--- config.mk ---
export PLATFORM = ihp-sg13g2
export DESIGN_NAME = pokey_key_scan
export DESIGN_NICKNAME = d
export VERILOG_FILES = /design/src/rtl/pokey_key_scan_pkg.sv /design/src/rtl/pokey_key_scan_key_cmp_latch.sv /design/src/rtl/pokey_key_scan.sv
export SDC_FILE = /design/constraint.sdc
export NUM_CORES = 1
export LEC_CHECK = 0
export BUFFER_PORTS_ARGS = -buffer_cell sg13g2_buf_2
export CAP_MARGIN = 20
export CORE_MARGIN = 20
export CORE_UTILIZATION = 45
export CTS_CLUSTER_SIZE = 6
export DETAILED_ROUTE_END_ITERATION = 7
export PLACE_DENSITY = 0.67
export SYNTH_ARGS = -nofsm -noshare
export SYNTH_HDL_FRONTEND = slang
export SYNTH_SLANG_ARGS = --single-unit
--- constraint.sdc ---
create_clock -name clk -period 2.31 [get_ports clk]
set_input_delay 0.462 -clock clk [delete_from_list [all_inputs] [get_ports clk]]
set_output_delay 0.462 -clock clk [all_outputs]
set_load 0.005 [all_outputs]
--- src/rtl/pokey_key_scan_pkg.sv ---
// pokey_key_scan_pkg: shared keyboard-scan types, widths and KBCODE packing.
package pokey_key_scan_pkg;
  localparam int CW = 6;
  localparam int KB_W = 8;
  localparam int KB_SHIFT_BIT = 6;
  localparam logic [CW-1:0] SHIFT_ADDR_DEF = 6'h30;
  typedef enum logic [1:0] {
    ST_WAIT    = 2'd0,
    ST_CONFIRM = 2'd1,
    ST_HELD    = 2'd2,
    ST_RELEASE = 2'd3
  } state_e;
  function automatic logic [KB_W-1:0] kb_pack(input logic shift, input logic [CW-1:0] code);
    logic [KB_W-1:0] kb;
    kb = '0;
    kb[KB_SHIFT_BIT] = shift;
    kb[CW-1:0] = code;
    return kb;
  endfunction
endpackage

--- src/rtl/pokey_key_scan_key_cmp_latch.sv ---
// key_cmp_latch: candidate key-code latch with a bitwise compare against the scan address.
module key_cmp_latch
  import pokey_key_scan_pkg::*;
(
  input  logic          clk,
  input  logic          rst_n,
  input  logic          enp_i,
  input  logic          ld_i,
  input  logic [CW-1:0] d_i,
  input  logic [CW-1:0] cmp_i,
  output logic [CW-1:0] q_o,
  output logic          match_o
);
  logic [CW-1:0] latch_q, latch_d, diff;
  assign latch_d = (enp_i && ld_i) ? d_i : latch_q;
  assign diff = latch_q ^ cmp_i;
  assign match_o = ~|diff;
  assign q_o = latch_q;
  always_ff @(posedge clk) begin
    if (!rst_n) latch_q <= '0;
    else latch_q <= latch_d;
  end
endmodule

--- src/rtl/pokey_key_scan.sv ---
// pokey_key_scan: keyboard scan counter, shift sampling and one-key debounce FSM.
module pokey_key_scan
  import pokey_key_scan_pkg::*;
#(
  parameter logic [CW-1:0] SHIFT_ADDR = SHIFT_ADDR_DEF
) (
  input  logic            clk,
  input  logic            rst_n,
  input  logic            enp,
  input  logic            scan_en,
  input  logic            debounce_en,
  input  logic            kr1_n,
  input  logic            kr2_n,
  output logic [CW-1:0]   k_out,
  output logic [KB_W-1:0] kbcode,
  output logic            key_down,
  output logic            shift_down,
  output logic            key_irq
);
  logic [CW-1:0] k_q, k_d, latch;
  logic [KB_W-1:0] kb_q, kb_d;
  logic down_q, down_d, shift_q, shift_d, irq_q, irq_d;
  logic key, ld, match;
  state_e state_q, state_d;
  assign key = ~kr1_n;
  key_cmp_latch u_latch (
    .clk     (clk),
    .rst_n   (rst_n),
    .enp_i   (enp),
    .ld_i    (ld),
    .d_i     (k_q),
    .cmp_i   (k_q),
    .q_o     (latch),
    .match_o (match)
  );
  // Only the latched address can advance the FSM once a candidate exists.
  always_comb begin
    k_d = k_q;
    kb_d = kb_q;
    down_d = down_q;
    shift_d = shift_q;
    irq_d = 1'b0;
    state_d = state_q;
    ld = 1'b0;
    if (!scan_en) begin
      k_d = '0;
      down_d = 1'b0;
      state_d = ST_WAIT;
    end else if (enp) begin
      k_d = k_q + 1'b1;
      shift_d = (k_q == SHIFT_ADDR) ? ~kr2_n : shift_q;
      case (state_q)
        ST_WAIT: if (key) begin
          ld = 1'b1;
          state_d = debounce_en ? ST_CONFIRM : ST_HELD;
          kb_d = debounce_en ? kb_q : kb_pack(shift_q, k_q);
          down_d = ~debounce_en;
          irq_d = ~debounce_en;
        end
        ST_CONFIRM: if (match) begin
          state_d = key ? ST_HELD : ST_WAIT;
          kb_d = key ? kb_pack(shift_q, latch) : kb_q;
          down_d = key;
          irq_d = key;
        end
        ST_HELD: if (match && !key) state_d = ST_RELEASE;
        default: if (match) begin
          state_d = key ? ST_HELD : ST_WAIT;
          down_d = key;
        end
      endcase
    end
  end
  always_ff @(posedge clk) begin
    if (!rst_n) begin
      k_q <= '0;
      kb_q <= '0;
      down_q <= 1'b0;
      shift_q <= 1'b0;
      irq_q <= 1'b0;
      state_q <= ST_WAIT;
    end else begin
      k_q <= k_d;
      kb_q <= kb_d;
      down_q <= down_d;
      shift_q <= shift_d;
      irq_q <= irq_d;
      state_q <= state_d;
    end
  end
  assign k_out = k_q;
  assign kbcode = kb_q;
  assign key_down = down_q;
  assign shift_down = shift_q;
  assign key_irq = irq_q;
endmodule

--- ihp-sg13g2_excerpts/config.mk ---
# Excerpt of ihp-sg13g2/config.mk
# A value set with ?= is a default, which the design's own settings replace.
export DONT_USE_CELLS += \
sg13g2_lgcp_1 \
sg13g2_sighold \
sg13g2_slgcp_1 \
sg13g2_dfrbp_2
export MIN_ROUTING_LAYER    ?= Metal2
export MAX_ROUTING_LAYER    ?= Metal5
--- ihp-sg13g2_excerpts/tech.lef ---
# Excerpt of ihp-sg13g2/lef/sg13g2_tech.lef
LAYER Metal1
  TYPE ROUTING ;
  DIRECTION HORIZONTAL ;
  PITCH 0.42 ;
  WIDTH 0.16 ;
END Metal1
LAYER Metal2
  TYPE ROUTING ;
  DIRECTION VERTICAL ;
  PITCH 0.48 ;
  WIDTH 0.20 ;
END Metal2
LAYER Metal3
  TYPE ROUTING ;
  DIRECTION HORIZONTAL ;
  PITCH 0.42 ;
  WIDTH 0.20 ;
END Metal3
LAYER Metal4
  TYPE ROUTING ;
  DIRECTION VERTICAL ;
  PITCH 0.48 ;
  WIDTH 0.20 ;
END Metal4
LAYER Metal5
  TYPE ROUTING ;
  DIRECTION HORIZONTAL ;
  PITCH 0.42 ;
  WIDTH 0.20 ;
END Metal5
# Excerpt of ihp-sg13g2/lef/sg13g2_stdcell.lef
SITE CoreSite
  CLASS CORE ;
  SIZE 0.48 BY 3.78 ;
END CoreSite
--- ihp-sg13g2_excerpts/setRC.tcl ---
# Excerpt of ihp-sg13g2/setRC.tcl
# Resistance in kohm and capacitance in pF, per um of wire. Final timing uses extracted values instead.
set_layer_rc -layer Metal2 -resistance 2.53519E-03 -capacitance 1.69121E-04
set_layer_rc -layer Metal3 -resistance 1.54329E-03 -capacitance 1.82832E-04
set_layer_rc -layer Metal4 -resistance 6.31424E-04 -capacitance 1.66454E-04
set_layer_rc -layer Metal5 -resistance 6.84051E-04 -capacitance 8.57431E-05
set_wire_rc -signal -resistance 2.07259E-03 -capacitance 1.73072E-04
set_wire_rc -clock -resistance 2.48603E-03 -capacitance 1.44812E-04
--- ihp-sg13g2_excerpts/cells.lib ---
/* Parts of the Liberty data used for synthesis and timing (excerpt, values as in the source).
   Cells: for some kinds of gate, the type with the most instances after synthesis of the first run.
   Some cells of the worst setup path after layout of the first run are included. Delay tables are
   given for some arcs of that path, cut to the rows and columns near its slews and loads. Where
   several tables fit an arc's edges, the slowest sets its delay; tables that set no delay on this
   path are left out. Other cells, attributes and tables are omitted. */
/* ihp-sg13g2/lib/sg13g2_stdcell_typ_1p20V_25C.lib */
library (sg13g2_stdcell_typ_1p20V_25C) {
  delay_model : table_lookup;
  capacitive_load_unit (1,pf);
  leakage_power_unit : "1pW";
  time_unit : "1ns";
  voltage_unit : "1V";
  nom_temperature : 25;
  nom_voltage : 1.2;
  operating_conditions (sg13g2_stdcell_typ_1p20V_25C) {
    process : 1;
    temperature : 25;
    voltage : 1.2;
  }
  lu_table_template (TIMING_DELAY_7x7ds1) {
    variable_1 : input_net_transition;
    variable_2 : total_output_net_capacitance;
  }
  cell (sg13g2_and2_1) {
    area : 9.072;
    cell_leakage_power : 137.61;
    pin (X) {
      direction : "output";
      function : "(A*B)";
    }
    pin (A) {
      direction : "input";
      capacitance : 0.00254256;
    }
    pin (B) {
      direction : "input";
      capacitance : 0.00253612;
    }
  }
  cell (sg13g2_dfrbpq_1) {
    area : 48.9888;
    cell_leakage_power : 510.516;
    pin (Q) {
      direction : "output";
      function : "IQ";
      timing () {
        related_pin : "CLK";
        timing_sense : non_unate;
        timing_type : rising_edge;
        cell_rise (TIMING_DELAY_7x7ds1) {
          index_1 ("0.0186, 0.0966");
          index_2 ("0.001, 0.0234, 0.039, 0.0648");
          values ( \
            "0.156312, 0.221556, 0.264872, 0.336742", \
            "0.193883, 0.259702, 0.303134, 0.374646" \
          );
        }
      }
    }
    pin (CLK) {
      direction : "input";
      capacitance : 0.00276968;
    }
    pin (D) {
      direction : "input";
      capacitance : 0.00141962;
    }
    pin (RESET_B) {
      direction : "input";
      capacitance : 0.00508666;
    }
    ff (IQ,IQN) {
      clear : "RESET_B'";
      clocked_on : "CLK";
      next_state : "D";
    }
  }
  cell (sg13g2_mux2_1) {
    area : 18.144;
    cell_leakage_power : 246.339;
    pin (X) {
      direction : "output";
      function : "(!S*A0)+(S*A1)";
      timing () {
        related_pin : "S";
        timing_sense : negative_unate;
        timing_type : combinational;
        when : "(A0 * !A1)";
        cell_rise (TIMING_DELAY_7x7ds1) {
          index_1 ("0.174, 0.3294, 0.6408");
          index_2 ("0.001, 0.0234, 0.039");
          values ( \
            "0.169573, 0.238893, 0.282511", \
            "0.198968, 0.268352, 0.312032", \
            "0.239616, 0.309238, 0.352924" \
          );
        }
      }
    }
    pin (A0) {
      direction : "input";
      capacitance : 0.00278055;
    }
    pin (A1) {
      direction : "input";
      capacitance : 0.00288461;
    }
    pin (S) {
      direction : "input";
      capacitance : 0.00505031;
    }
  }
  cell (sg13g2_nand4_1) {
    area : 10.8864;
    pin (Y) {
      direction : "output";
      function : "!(A*B*C*D)";
      timing () {
        related_pin : "C";
        timing_sense : negative_unate;
        timing_type : combinational;
        cell_fall (TIMING_DELAY_7x7ds1) {
          index_1 ("0.0966, 0.174");
          index_2 ("0.0234, 0.039, 0.0648");
          values ( \
            "0.287102, 0.410026, 0.612881", \
            "0.31317, 0.436788, 0.639716" \
          );
        }
      }
      timing () {
        related_pin : "D";
        timing_sense : negative_unate;
        timing_type : combinational;
        cell_fall (TIMING_DELAY_7x7ds1) {
          index_1 ("0.0186, 0.0966");
          index_2 ("0.001, 0.0234");
          values ( \
            "0.0829563, 0.26089", \
            "0.108794, 0.289985" \
          );
        }
      }
    }
    pin (A) {
      direction : "input";
      capacitance : 0.00287103;
    }
    pin (B) {
      direction : "input";
      capacitance : 0.00301034;
    }
    pin (C) {
      direction : "input";
      capacitance : 0.00302907;
    }
    pin (D) {
      direction : "input";
      capacitance : 0.00299934;
    }
  }
  cell (sg13g2_nor2_1) {
    area : 7.2576;
    cell_leakage_power : 82.9235;
    pin (Y) {
      direction : "output";
      function : "!(A+B)";
    }
    pin (A) {
      direction : "input";
      capacitance : 0.00304068;
    }
    pin (B) {
      direction : "input";
      capacitance : 0.00291906;
    }
  }
  cell (sg13g2_o21ai_1) {
    area : 9.072;
    pin (Y) {
      direction : "output";
      function : "!((A1+A2)*B1)";
      timing () {
        related_pin : "A1";
        timing_sense : negative_unate;
        timing_type : combinational;
        cell_rise (TIMING_DELAY_7x7ds1) {
          index_1 ("0.174, 0.3294, 0.6408");
          index_2 ("0.001, 0.0234");
          values ( \
            "0.113884, 0.283765", \
            "0.14018, 0.334521", \
            "0.177062, 0.419033" \
          );
        }
      }
    }
    pin (A1) {
      direction : "input";
      capacitance : 0.00337155;
    }
    pin (A2) {
      direction : "input";
      capacitance : 0.0033406;
    }
    pin (B1) {
      direction : "input";
      capacitance : 0.00320963;
    }
  }
  cell (sg13g2_xnor2_1) {
    area : 14.5152;
    pin (Y) {
      direction : "output";
      function : "!(A^B)";
      timing () {
        related_pin : "A";
        timing_sense : positive_unate;
        timing_type : combinational;
        when : "B";
        cell_rise (TIMING_DELAY_7x7ds1) {
          index_1 ("0.0186, 0.0966, 0.174");
          index_2 ("0.001, 0.0234, 0.039");
          values ( \
            "0.0729248, 0.140903, 0.184162", \
            "0.10391, 0.172873, 0.216345", \
            "0.125105, 0.195179, 0.238819" \
          );
        }
      }
    }
    pin (A) {
      direction : "input";
      capacitance : 0.00562179;
    }
    pin (B) {
      direction : "input";
      capacitance : 0.00508831;
    }
  }
}
# Use of the excerpt's cells after synthesis of the first run
[synth_cell_usage]
columns = ["cell", "n", "total_area_um2"]
rows = [
  ["dfrbpq_1", 24, 1175.7],
  ["and2_1", 21, 190.5],
  ["mux2_1", 17, 308.4],
  ["nor2_1", 13, 94.3],
  ["xnor2_1", 10, 145.2],
  ["o21ai_1", 8, 72.6],
  ["nand4_1", 2, 21.8],
  ["types not in the excerpt (20)", 46, 457.2],
  ["all cells", 141, 2465.8],
]

# Cell delays on the worst setup path of the routed design of the first run
# With extracted wires. A load is pins plus wire; the timer also models wire resistance, so a delay can differ from the table's value at that load.
[layout_launch]
path_type = "reg2reg"
launch_clk_at_ns = 0.1886
[layout_arcs]
columns = ["cell", "arc", "edge_in_out", "input_wire_delay_ns", "input_slew_ns", "fanout", "load_cap_pF", "arc_delay_ns"]
rows = [
  ["dfrbpq_1", "CLK->Q", "rise->rise", 0.0000, 0.0430, 8, 0.0375, 0.2725],
  ["xnor2_1", "A->Y", "rise->rise", 0.0004, 0.1572, 1, 0.0040, 0.1299],
  ["nand4_1", "D->Y", "rise->fall", 0.0000, 0.0754, 4, 0.0178, 0.2370],
  ["o21ai_1", "A1->Y", "fall->rise", 0.0003, 0.2236, 2, 0.0076, 0.1748],
  ["nand4_1", "C->Y", "rise->fall", 0.0001, 0.1253, 7, 0.0434, 0.4539],
  ["mux2_1", "S->X", "fall->rise", 0.0008, 0.4934, 1, 0.0024, 0.2248],
]
[layout_path_end]
arrival_time_ns = 1.6831
required_time_ns = 2.3825
slack_ns = 0.6995

==> flow_metrics.py, run 1 <==
metrics = {
    "die": {
        "die_h_um": 114,
        "dieWidth_um": 114,
        "std_cell_rows": 18,
        "placeableCoreArea_um2": 5000,
        "start_util": 0.493,
        "tap_cells": 0,
        "die_area_um2": 13000,
        "io_pins": 24,
    },
    "setup_path": {
        "critical_path_arrival_ns": 1.68,
        "path_buf_inv": 0,
        "critPathKind": "reg -> reg",
        "path_cells": "xnor2_1 -> nand4_1 -> o21ai_1 -> nand4_1 -> mux2_1",
        "cp_common_cell": "nand4_1",
        "max_stage_delay_ns": 0.45,
        "path_delay_family": "simple AND/OR/NAND/NOR gates",
        "start_kind": "flop",
        "critPathSlowestCell": "nand4_1",
        "worst_setup_path_end_kind": "flop",
        "critical_path.max_fanout": 8,
        "crit_required_ns": 2.38,
    },
    "global_routing": {
        "grt_first_pass_wirelength_mm": 6.29,
        "grt_pass1_vias": 1054,
        "grt_start_max_net_pins": 9,
        "metal4_usage": 0,
        "busiest_layer": "Metal2",
        "grt_usage": 0.0450,
        "overflow": 0,
        "metal2_usage": 0.113,
        "use_metal3": 0.0721,
        "antenna_found_initial": 0,
    },
    "power": {
        "cellPowerDensity_nw_per_um2": 270,
        "vdd_ir_drop_max_v": 0.00230,
        "power_leakage_nw": 143,
    },
    "timing": {
        "setup_ws_ns": 0.699,
        "fin_crit_sh": 0.697,
        "drv_slew": 0,
        "max_freq_mhz": 621,
        "fin_tns_setup_ns": 0,
        "min_period_ns": 1.61,
        "finalSetupViolCount": 0,
        "rsz0062_at_grt": "false",
        "finClkSkew_ns": 0.00198,
        "hold_ws_ns": 0.362,
        "tightest_slew_ns": 0.493,
        "relSlewSlack": 0.803,
        "drv_fanout": 0,
        "hold_violations": 0,
    },
    "cells_and_area": {
        "area_delta_synth_final_pct": 16.3,
        "final_cell_mix": "dfrbpq_1, tiehi, buf_2",
        "drive_gt1_frac": 0.160,
        "n_antenna_cell": 0,
        "fin_area_um2": 2870,
        "fin_nets": 197,
        "fill_cells": 290,
        "final_cells": 188,
    },
    "detailed_routing": {
        "viasPerCell": 5.30,
        "drtAntennaViolNets": 0,
        "drt_iter0_drc": 49,
        "routed_wl_mm": 3.95,
        "remaining_drc_errors": 0,
        "route.vias.total": 997,
        "wl_per_cell_um": 21.0,
        "drtPass1Iterations": 4,
    },
    "clock_tree": {
        "numCtsBuffers": 5,
        "h-tree-depth": 2,
        "worstSkewPairLatency_ns": 0.19,
        "cts.clk_slew.worst_paths_ns": 0.04,
        "hold_buffers": 0,
        "cts_setup_buffers": 0,
        "cts-root-buf": "buf_4",
        "cts_tree": "built",
        "cts_resized": 0,
        "clockBufferDepth": 2,
        "numClockSinks": 24,
    },
    "synthesis": {
        "ys_seq_area_frac": 0.477,
        "synthTopCellsByArea": "dfrbpq_1, mux2_1, and2_1, xnor2_1, nor2_1",
        "yosysTopAreaCellShare": 0.477,
        "ys_warn_count": 1,
        "syn_avg_cell_area_um2": 17.5,
        "synth_cells": 141,
        "ys_seq_elements": 24,
        "synth_area_um2": 2470,
        "synth.distinct_cells": 27,
        "synth_top_area_cell": "dfrbpq_1",
    },
    "worst_hold_path": {
        "hp-class": "reg -> reg",
    },
    "placed_design": {
        "place_congestion": 0.483,
        "post-place-ws_ns": 0.703,
        "placed_area_um2": 2800,
        "dp_hpwl_mm": 3.12,
        "placedCellCount": 183,
        "port_buffers": 22,
    },
    "run": {
        "drv_cap": 0,
    },
    "run_status": {
        "status": "complete, no violations",
    },
}
-- registers in the layout, summed over array words and instances (netlist names) --
signal       flops
k_out            6
key_irq          1
kbcode           7
key_down         1
shift_down       1
state_q          2
u_latch.q_o      6
-- kinds of logic (layout without fill, tap and decap cells) --
kind of cell / Yosys count / after routing / share of synthesized area
flip-flops: 24 / 24 / 0.477
buffers and inverters: 10 / 34 / 0.0346
AO/OA/AOI/OAI: 11 / 11 / 0.0419
multiplexers: 19 / 19 / 0.141
AND/OR/NAND/NOR: 62 / 62 / 0.223
other: 2 / 25 / 0.00589
XOR/XNOR: 13 / 13 / 0.0765
-- synth_stat cells, drive strengths merged --
| master | instances |
|---|---|
| dfrbpq | 24 |
| and2 | 21 |
| mux2 | 19 |
| nor2 | 13 |
| xnor2 | 10 |
| buf | 9 |
| o21ai | 8 |
| nand2 | 7 |
| nand3 | 6 |
| xor2 | 3 |
| a21oi | 2 |
| and3 | 2 |
| nand2b | 2 |
| nand4 | 2 |
| nor2b | 2 |
| nor3 | 2 |
| or2 | 2 |
| a21o | 1 |
| and4 | 1 |
| inv | 1 |
| nand3b | 1 |
| nor4 | 1 |
| tiehi | 1 |
| tielo | 1 |
-- worst min-delay path, cell delays in order (launching register included) --
cell and delay [ns]:
dfrbpq_1 0.19, nor2_1 0.04, nand3b_1 0.05, a21oi_1 0.05
-- area by class of cell --
type | instances | area, µm² | area share
multi-input combinational | 105 | 1190 | 0.415
tie | 25 | 181 | 0.0633
clock buffer | 5 | 72.6 | 0.0253
inverter | 1 | 5.44 | 0.00190
timing repair buffer | 28 | 243 | 0.0848
sequential | 24 | 1180 | 0.410
-- power by group --
group          switching (mW)  internal [mW]
logic                  0.0249         0.0190
clock network          0.0841         0.0798
registers             0.00254          0.565
total                   0.112          0.663
-- path summary, 6_finish.rpt --
kind	slack, ns	end	from	depth (start not counted)
worst max-delay path	0.70	kbcode[1]	k_out[0]	5
worst min-delay path	0.36	state_q[0]	state_q[0]	3
worst max register to register	0.70	kbcode[1]	k_out[0]	5
worst min register to register	0.36	state_q[0]	state_q[0]	3
-- stage by stage --
stage / total power [mW] / utilization
floorplan: 0.606 / -
global placement: 0.617 / 0.560
detailed placement: 0.618 / 0.560
CTS: 0.783 / 0.574
global route: 0.798 / 0.574
finish: 0.775 / 0.574
-- metal layers --
metal	routed length, µm	up-vias
Metal5	0	-
Metal4	14	0
Metal3	1820	4
Metal2	2120	440
Metal1	-	553
Note: power is estimated with default switching activity, not from simulation.
==> inputs of run 2 (changes only) <==
==> constraint.sdc (replaced) <==
create_clock -name clk -period 1.6 [get_ports clk]
set_input_delay 0.32 -clock clk [delete_from_list [all_inputs] [get_ports clk]]
set_output_delay 0.32 -clock clk [all_outputs]
set_load 0.005 [all_outputs]
==> flow_metrics.py, run 2 (synthesis results as in run 1) <==
metrics = {
    "run_status": {
        "status": "complete, no violations",
    },
    "clock_tree": {
        "cts_resized": 0,
        "cts_setup_buffers": 0,
        "h-tree-depth": 2,
        "clockBufferDepth": 2,
        "cts_tree": "built",
        "cts.clk_slew.worst_paths_ns": 0.04,
        "numCtsBuffers": 5,
        "numClockSinks": 24,
        "cts-root-buf": "buf_4",
        "worstSkewPairLatency_ns": 0.19,
        "hold_buffers": 0,
    },
    "power": {
        "pwr-share-clk": 0.210,
        "swShare": 0.142,
        "internal_power_mw": 0.958,
        "switchingPower_mw": 0.158,
        "seqPwrFrac": 0.732,
        "cellPowerDensity_nw_per_um2": 386,
        "pwr-share-comb": 0.058,
        "vdd_ir_drop_max_v": 0.00298,
        "power_leakage_nw": 144,
    },
    "global_routing": {
        "grt_pass1_vias": 1083,
        "grt_usage": 0.0453,
        "overflow": 0,
        "antenna_found_initial": 0,
        "grt_start_max_net_pins": 9,
        "grt_first_pass_wirelength_mm": 6.37,
    },
    "die": {
        "dieWidth_um": 114,
        "start_util": 0.493,
        "die_h_um": 114,
        "std_cell_rows": 18,
        "placeableCoreArea_um2": 5000,
        "die_area_um2": 13000,
        "tap_cells": 0,
        "io_pins": 24,
    },
    "detailed_routing": {
        "routed_wl_mm": 3.99,
        "route.vias.total": 1009,
        "metal4WireLength_um": 29,
        "dr_wl_metal3_mm": 1.80,
        "viasPerCell": 5.28,
        "drtAntennaViolNets": 0,
        "drtPass1Iterations": 4,
        "metal2Wirelength_mm": 2.16,
        "remaining_drc_errors": 0,
        "wl_per_cell_um": 20.9,
        "drt_iter0_drc": 49,
    },
    "cells_and_area": {
        "largest_reg_flops": 7,
        "fin_nets": 200,
        "area_delta_synth_final_pct": 17.2,
        "final_cell_mix": "dfrbpq_1, tiehi, buf_2",
        "final_cells": 191,
        "n_antenna_cell": 0,
        "drive_gt1_frac": 0.157,
    },
    "timing": {
        "hold_ws_ns": 0.346,
        "finalSetupViolCount": 0,
        "fin_tns_setup_ns": 0,
        "min_period_ns": 1.35,
        "drv_slew": 0,
        "drv_fanout": 0,
        "fin_crit_sh": 0.842,
        "finClkSkew_ns": 0.000548,
        "tightest_slew_ns": 0.360,
        "hold_violations": 0,
        "rsz0062_at_grt": "false",
        "max_freq_mhz": 742,
        "relSlewSlack": 0.856,
    },
    "setup_path": {
        "r2r_cells": 6,
        "crit_required_ns": 1.67,
        "reg2reg_from": "k_out[1]",
        "cp_common_cell": "nand4_1",
        "critPathSlowestCell": "dfrbpq_1",
        "path_buf_inv": 1,
        "path_cells": "xnor2_1 -> nand4_1 -> o21ai_1 -> nand4_1 -> buf_1 -> mux2_1",
        "critPathKind": "reg -> reg",
        "rrSetupSlack_ns": 0.25,
        "worstReg2RegEnd": "kbcode[2]",
        "path_delay_family": "simple AND/OR/NAND/NOR gates",
        "worst_setup_path_end_kind": "flop",
        "critical_path.max_fanout": 7,
        "start_kind": "flop",
        "max_stage_delay_ns": 0.26,
        "critical_path_arrival_ns": 1.42,
    },
    "placed_design": {
        "dp_hpwl_mm": 3.23,
        "port_buffers": 22,
        "placedCellCount": 186,
        "place_congestion": 0.479,
    },
    "worst_hold_path": {
        "holdCritStartpoint": "rst_n",
        "hp-class": "in -> reg",
        "timing.hold.worst_path_depth": 3,
        "holdPathEnd": "state_q[1]",
    },
    "run": {
        "drv_cap": 0,
    },
}
## run 2: cell types whose count changed in the layout (fill, tap and decap cells not counted), sizes merged
| cell | previous run | this run |
|---|---|---|
| buf | 33 | 36 |
## run 2: layout make-up
class	instances	area, µm²
timing repair buffer	31	265
tie	25	181
multi-input combinational	105	1190
sequential	24	1180
fill	283	2110
clock buffer	5	72.6
inverter	1	5.44
## run 2: worst max-delay path by stage
stage                   from  cells after the start   endpoint  slack (ns)
floorplan           k_out[0]                      6  kbcode[0]        0.42
global placement    k_out[1]                      6  kbcode[0]        0.30
detailed placement  k_out[1]                      6  kbcode[3]        0.26
CTS                 k_out[1]                      6  kbcode[2]        0.24
global route        k_out[1]                      6  kbcode[2]        0.11
finish              k_out[1]                      6  kbcode[2]        0.25
## run 2: power groups by stage
stage | Clock [mW] | Combinational (mW) | Sequential, mW
after floorplan | 0 | 0.0466 | 0.828
after global placement | 0 | 0.0636 | 0.828
after detailed placement | 0 | 0.0639 | 0.828
after CTS | 0.243 | 0.0643 | 0.818
after global routing | 0.262 | 0.0725 | 0.817
final | 0.235 | 0.0644 | 0.818
## run 2: metal layers
| layer | track usage | share of wire |
|---|---|---|
| Metal2 | 0.112 | 0.54 |
| Metal3 | 0.0741 | 0.45 |
| Metal4 | 0 | 0.0073 |
| Metal5 | 0 | 0 |
## run 2: worst reg2reg max path, stage by stage, from the launching register on
cell,delay (ns)
dfrbpq_1,0.26
xnor2_1,0.13
nand4_1,0.22
o21ai_1,0.17
nand4_1,0.13
buf_1,0.18
mux2_1,0.17
## run 2: through the flow
step | setup WS (ns) | area [µm²] | utilization | total power [mW]
5_1_grt | 0.107 | 2890 | 0.578 | 1.15
4_1_cts | 0.243 | 2890 | 0.578 | 1.13
6_report | 0.252 | 2890 | 0.578 | 1.12
3_5_place_dp | 0.263 | 2820 | 0.564 | 0.892
3_3_place_gp | 0.304 | 2820 | 0.564 | 0.892
2_1_floorplan | 0.422 | 2630 | - | 0.875
==> inputs of run 3 (changes only) <==
--- a/config.mk
+++ b/config.mk
@@ -5,13 +5,14 @@
 export SDC_FILE = /design/constraint.sdc
 export NUM_CORES = 1
 export LEC_CHECK = 0
+export ABC_AREA = 1
 export BUFFER_PORTS_ARGS = -buffer_cell sg13g2_buf_2
 export CAP_MARGIN = 20
 export CORE_MARGIN = 20
 export CORE_UTILIZATION = 45
 export CTS_CLUSTER_SIZE = 6
 export DETAILED_ROUTE_END_ITERATION = 7
-export PLACE_DENSITY = 0.67
+export PLACE_DENSITY = 0.7
 export SYNTH_ARGS = -nofsm -noshare
 export SYNTH_HDL_FRONTEND = slang
 export SYNTH_SLANG_ARGS = --single-unit
==> constraint.sdc (replaced) <==
create_clock -name clk -period 1.2 [get_ports clk]
set_input_delay 0.24 -clock clk [delete_from_list [all_inputs] [get_ports clk]]
set_output_delay 0.24 -clock clk [all_outputs]
set_load 0.005 [all_outputs]
==> flow_metrics.py, run 3 <==
metrics = {
    "placed_design": {
        "place_congestion": 0.491,
        "post-place-ws_ns": 0.0634,
        "dp_hpwl_mm": 3.45,
        "placed_area_um2": 2750,
        "port_buffers": 22,
        "placedCellCount": 210,
    },
    "global_routing": {
        "overflow": 0,
        "grt_usage": 0.0505,
        "grt_pass1_vias": 1123,
        "grt_first_pass_wirelength_mm": 6.88,
        "antenna_found_initial": 0,
        "grt_start_max_net_pins": 9,
    },
    "timing": {
        "min_period_ns": 1.12,
        "finClkSkew_ns": 0.00481,
        "finalSetupViolCount": 0,
        "relSlewSlack": 0.884,
        "max_freq_mhz": 896,
        "drv_fanout": 0,
        "tightest_slew_ns": 0.292,
        "setup_ws_ns": 0.0837,
        "fin_crit_sh": 0.930,
        "hold_violations": 0,
        "drv_slew": 0,
    },
    "run_status": {
        "status": "complete, no violations",
    },
    "synthesis": {
        "synthTopCellsByArea": "dfrbpq_1, nor2_1, a21oi_1, nand2_1, o21ai_1",
        "synth_cells": 158,
        "synth_simple_gate_area_frac": 0.258,
        "synth-xor-area-share": 0.0309,
        "yosysTopAreaCellShare": 0.500,
        "ys_warn_count": 1,
        "synth_common_cells": "dfrbpq_1, nor2_1, a21oi_1, nand2_1, inv_1",
        "synth-main-ff-cell": "dfrbpq_1",
        "synthMuxAreaShare": 0,
        "synth_area_um2": 2350,
        "ys_seq_area_frac": 0.500,
        "ys_seq_elements": 24,
        "synth-compound-area-share": 0.137,
        "synth_comb_area_leader": "simple AND/OR/NAND/NOR gates",
        "synth.distinct_cells": 24,
        "syn_avg_cell_area_um2": 14.9,
        "synth_top_area_cell": "dfrbpq_1",
    },
    "detailed_routing": {
        "routed_wl_mm": 4.26,
        "wl_per_cell_um": 19.7,
        "drtPass1Iterations": 4,
        "viasPerCell": 5.27,
        "dr_wl_metal3_mm": 1.78,
        "drt_iter0_drc": 83,
        "metal2Wirelength_mm": 2.33,
        "drtAntennaViolNets": 0,
        "remaining_drc_errors": 0,
        "metal4WireLength_um": 153,
        "route.vias.total": 1138,
    },
    "clock_tree": {
        "numClockSinks": 24,
        "h-tree-depth": 2,
        "clockBufferDepth": 2,
        "cts.clk_slew.worst_paths_ns": 0.05,
        "cts-root-buf": "buf_4",
        "hold_buffers": 0,
        "worstSkewPairLatency_ns": 0.19,
        "numCtsBuffers": 5,
        "cts_tree": "built",
    },
    "cells_and_area": {
        "n_antenna_cell": 0,
        "fin_nets": 225,
        "final_cell_mix": "nor2_1, buf_2, dfrbpq_1, tiehi",
        "largest_reg_flops": 7,
        "drive_gt1_frac": 0.222,
        "final_cells": 216,
        "area_delta_synth_final_pct": 20.9,
        "fill_cells": 281,
        "fin_area_um2": 2840,
    },
    "die": {
        "io_pins": 24,
        "die_h_um": 112,
        "dieWidth_um": 112,
        "std_cell_rows": 18,
        "placeableCoreArea_um2": 4900,
        "tap_cells": 0,
        "die_area_um2": 12600,
        "start_util": 0.480,
    },
    "power": {
        "cellPowerDensity_nw_per_um2": 540,
        "power_leakage_nw": 139,
        "vdd_ir_drop_max_v": 0.00370,
        "power_mw": 1.54,
    },
    "setup_path": {
        "path_cells": "xnor2_1 -> nand2_1 -> nor2_2 -> nand2_2 -> nand2_2 -> nand2_2 -> buf_8 -> nor2_1 -> a21oi_1 -> nor2_1",
        "crit_required_ns": 1.27,
        "worst_setup_path_end_kind": "flop",
        "max_stage_delay_ns": 0.21,
        "critical_path.max_fanout": 8,
        "start_kind": "flop",
        "cp_common_cell": "nand2_2",
        "critPathSlowestCell": "dfrbpq_1",
        "critical_path_arrival_ns": 1.18,
        "critPathKind": "reg -> reg",
    },
    "run": {
        "drv_cap": 0,
    },
    "worst_hold_path": {
        "hp-class": "in -> reg",
    },
}
[run 3: cell count changes after synthesis, moves of 7 or more]
cell	change
and2_1	-19
nor2_1	+11
a21oi_1	+17
nand2_1	+12
mux2_1	-17
nor2_2	+7
inv_1	+14
[run 3: layout make-up]
type / count / area, µm² / area share
Multi-Input combinational cell: 111 / 1010 / 0.355
Tie cell: 25 / 181 / 0.0638
Inverter: 16 / 90.7 / 0.0319
Sequential cell: 24 / 1180 / 0.414
Clock buffer: 5 / 72.6 / 0.0255
Timing Repair Buffer: 35 / 314 / 0.110
[run 3: per-stage QoR]
| step | hold slack, ns | utilization | TNS, ns |
|---|---|---|---|
| after floorplan | 0.274 | - | 0 |
| after global placement | 0.289 | 0.562 | 0 |
| after detailed placement | 0.297 | 0.562 | 0 |
| after CTS | 0.174 | 0.577 | 0 |
| after global routing | 0.178 | 0.580 | -0.00959 |
| final | 0.180 | 0.580 | 0 |
[run 3: logic make-up after synthesis]
family,after synthesis
and+or+nand+nor,73
other,2
xor gates and xnor gates,5
DFF,24
AOI/OAI and AO/OA,33
buffers and inverters,21
[run 3: worst paths after layout]
path / cells after the start / start / slack, ns / to
max: 10 / k_out[0] / 0.08 / kbcode[4]
min: 2 / kr2_n / 0.18 / shift_down
max reg2reg: 10 / k_out[0] / 0.08 / kbcode[4]
min reg2reg: 2 / key_down / 0.30 / key_down
[run 3: worst max-delay path: cells and delay by family, from the launching register on]
| kind | cells | cell delay (ns) |
|---|---|---|
| and+or+nand+nor | 7 | 0.53 |
| AOI/OAI and AO/OA | 1 | 0.04 |
| buffers and inverters | 1 | 0.11 |
| xor gates and xnor gates | 1 | 0.11 |
| DFF | 1 | 0.21 |
[run 3: what timing repair did]
item | CTS | global route
setup buffers | 0 | 1
resized for setup | 0 | 3
endpoints found under the setup margin | 0 | 3
[run 3: power by group]
group	switching (mW)	internal, mW
logic	0.0687	0.0387
clock network	0.166	0.154
registers	0.00788	1.10
total	0.243	1.29
[run 3: layer usage]
layer   vias to the layer above  share of wire  GRT usage
Metal4                        0          0.036          0
Metal3                       36           0.42     0.0744
Metal2                      483           0.55      0.136
Metal1                      619              -          -
Metal5                        -              0          0
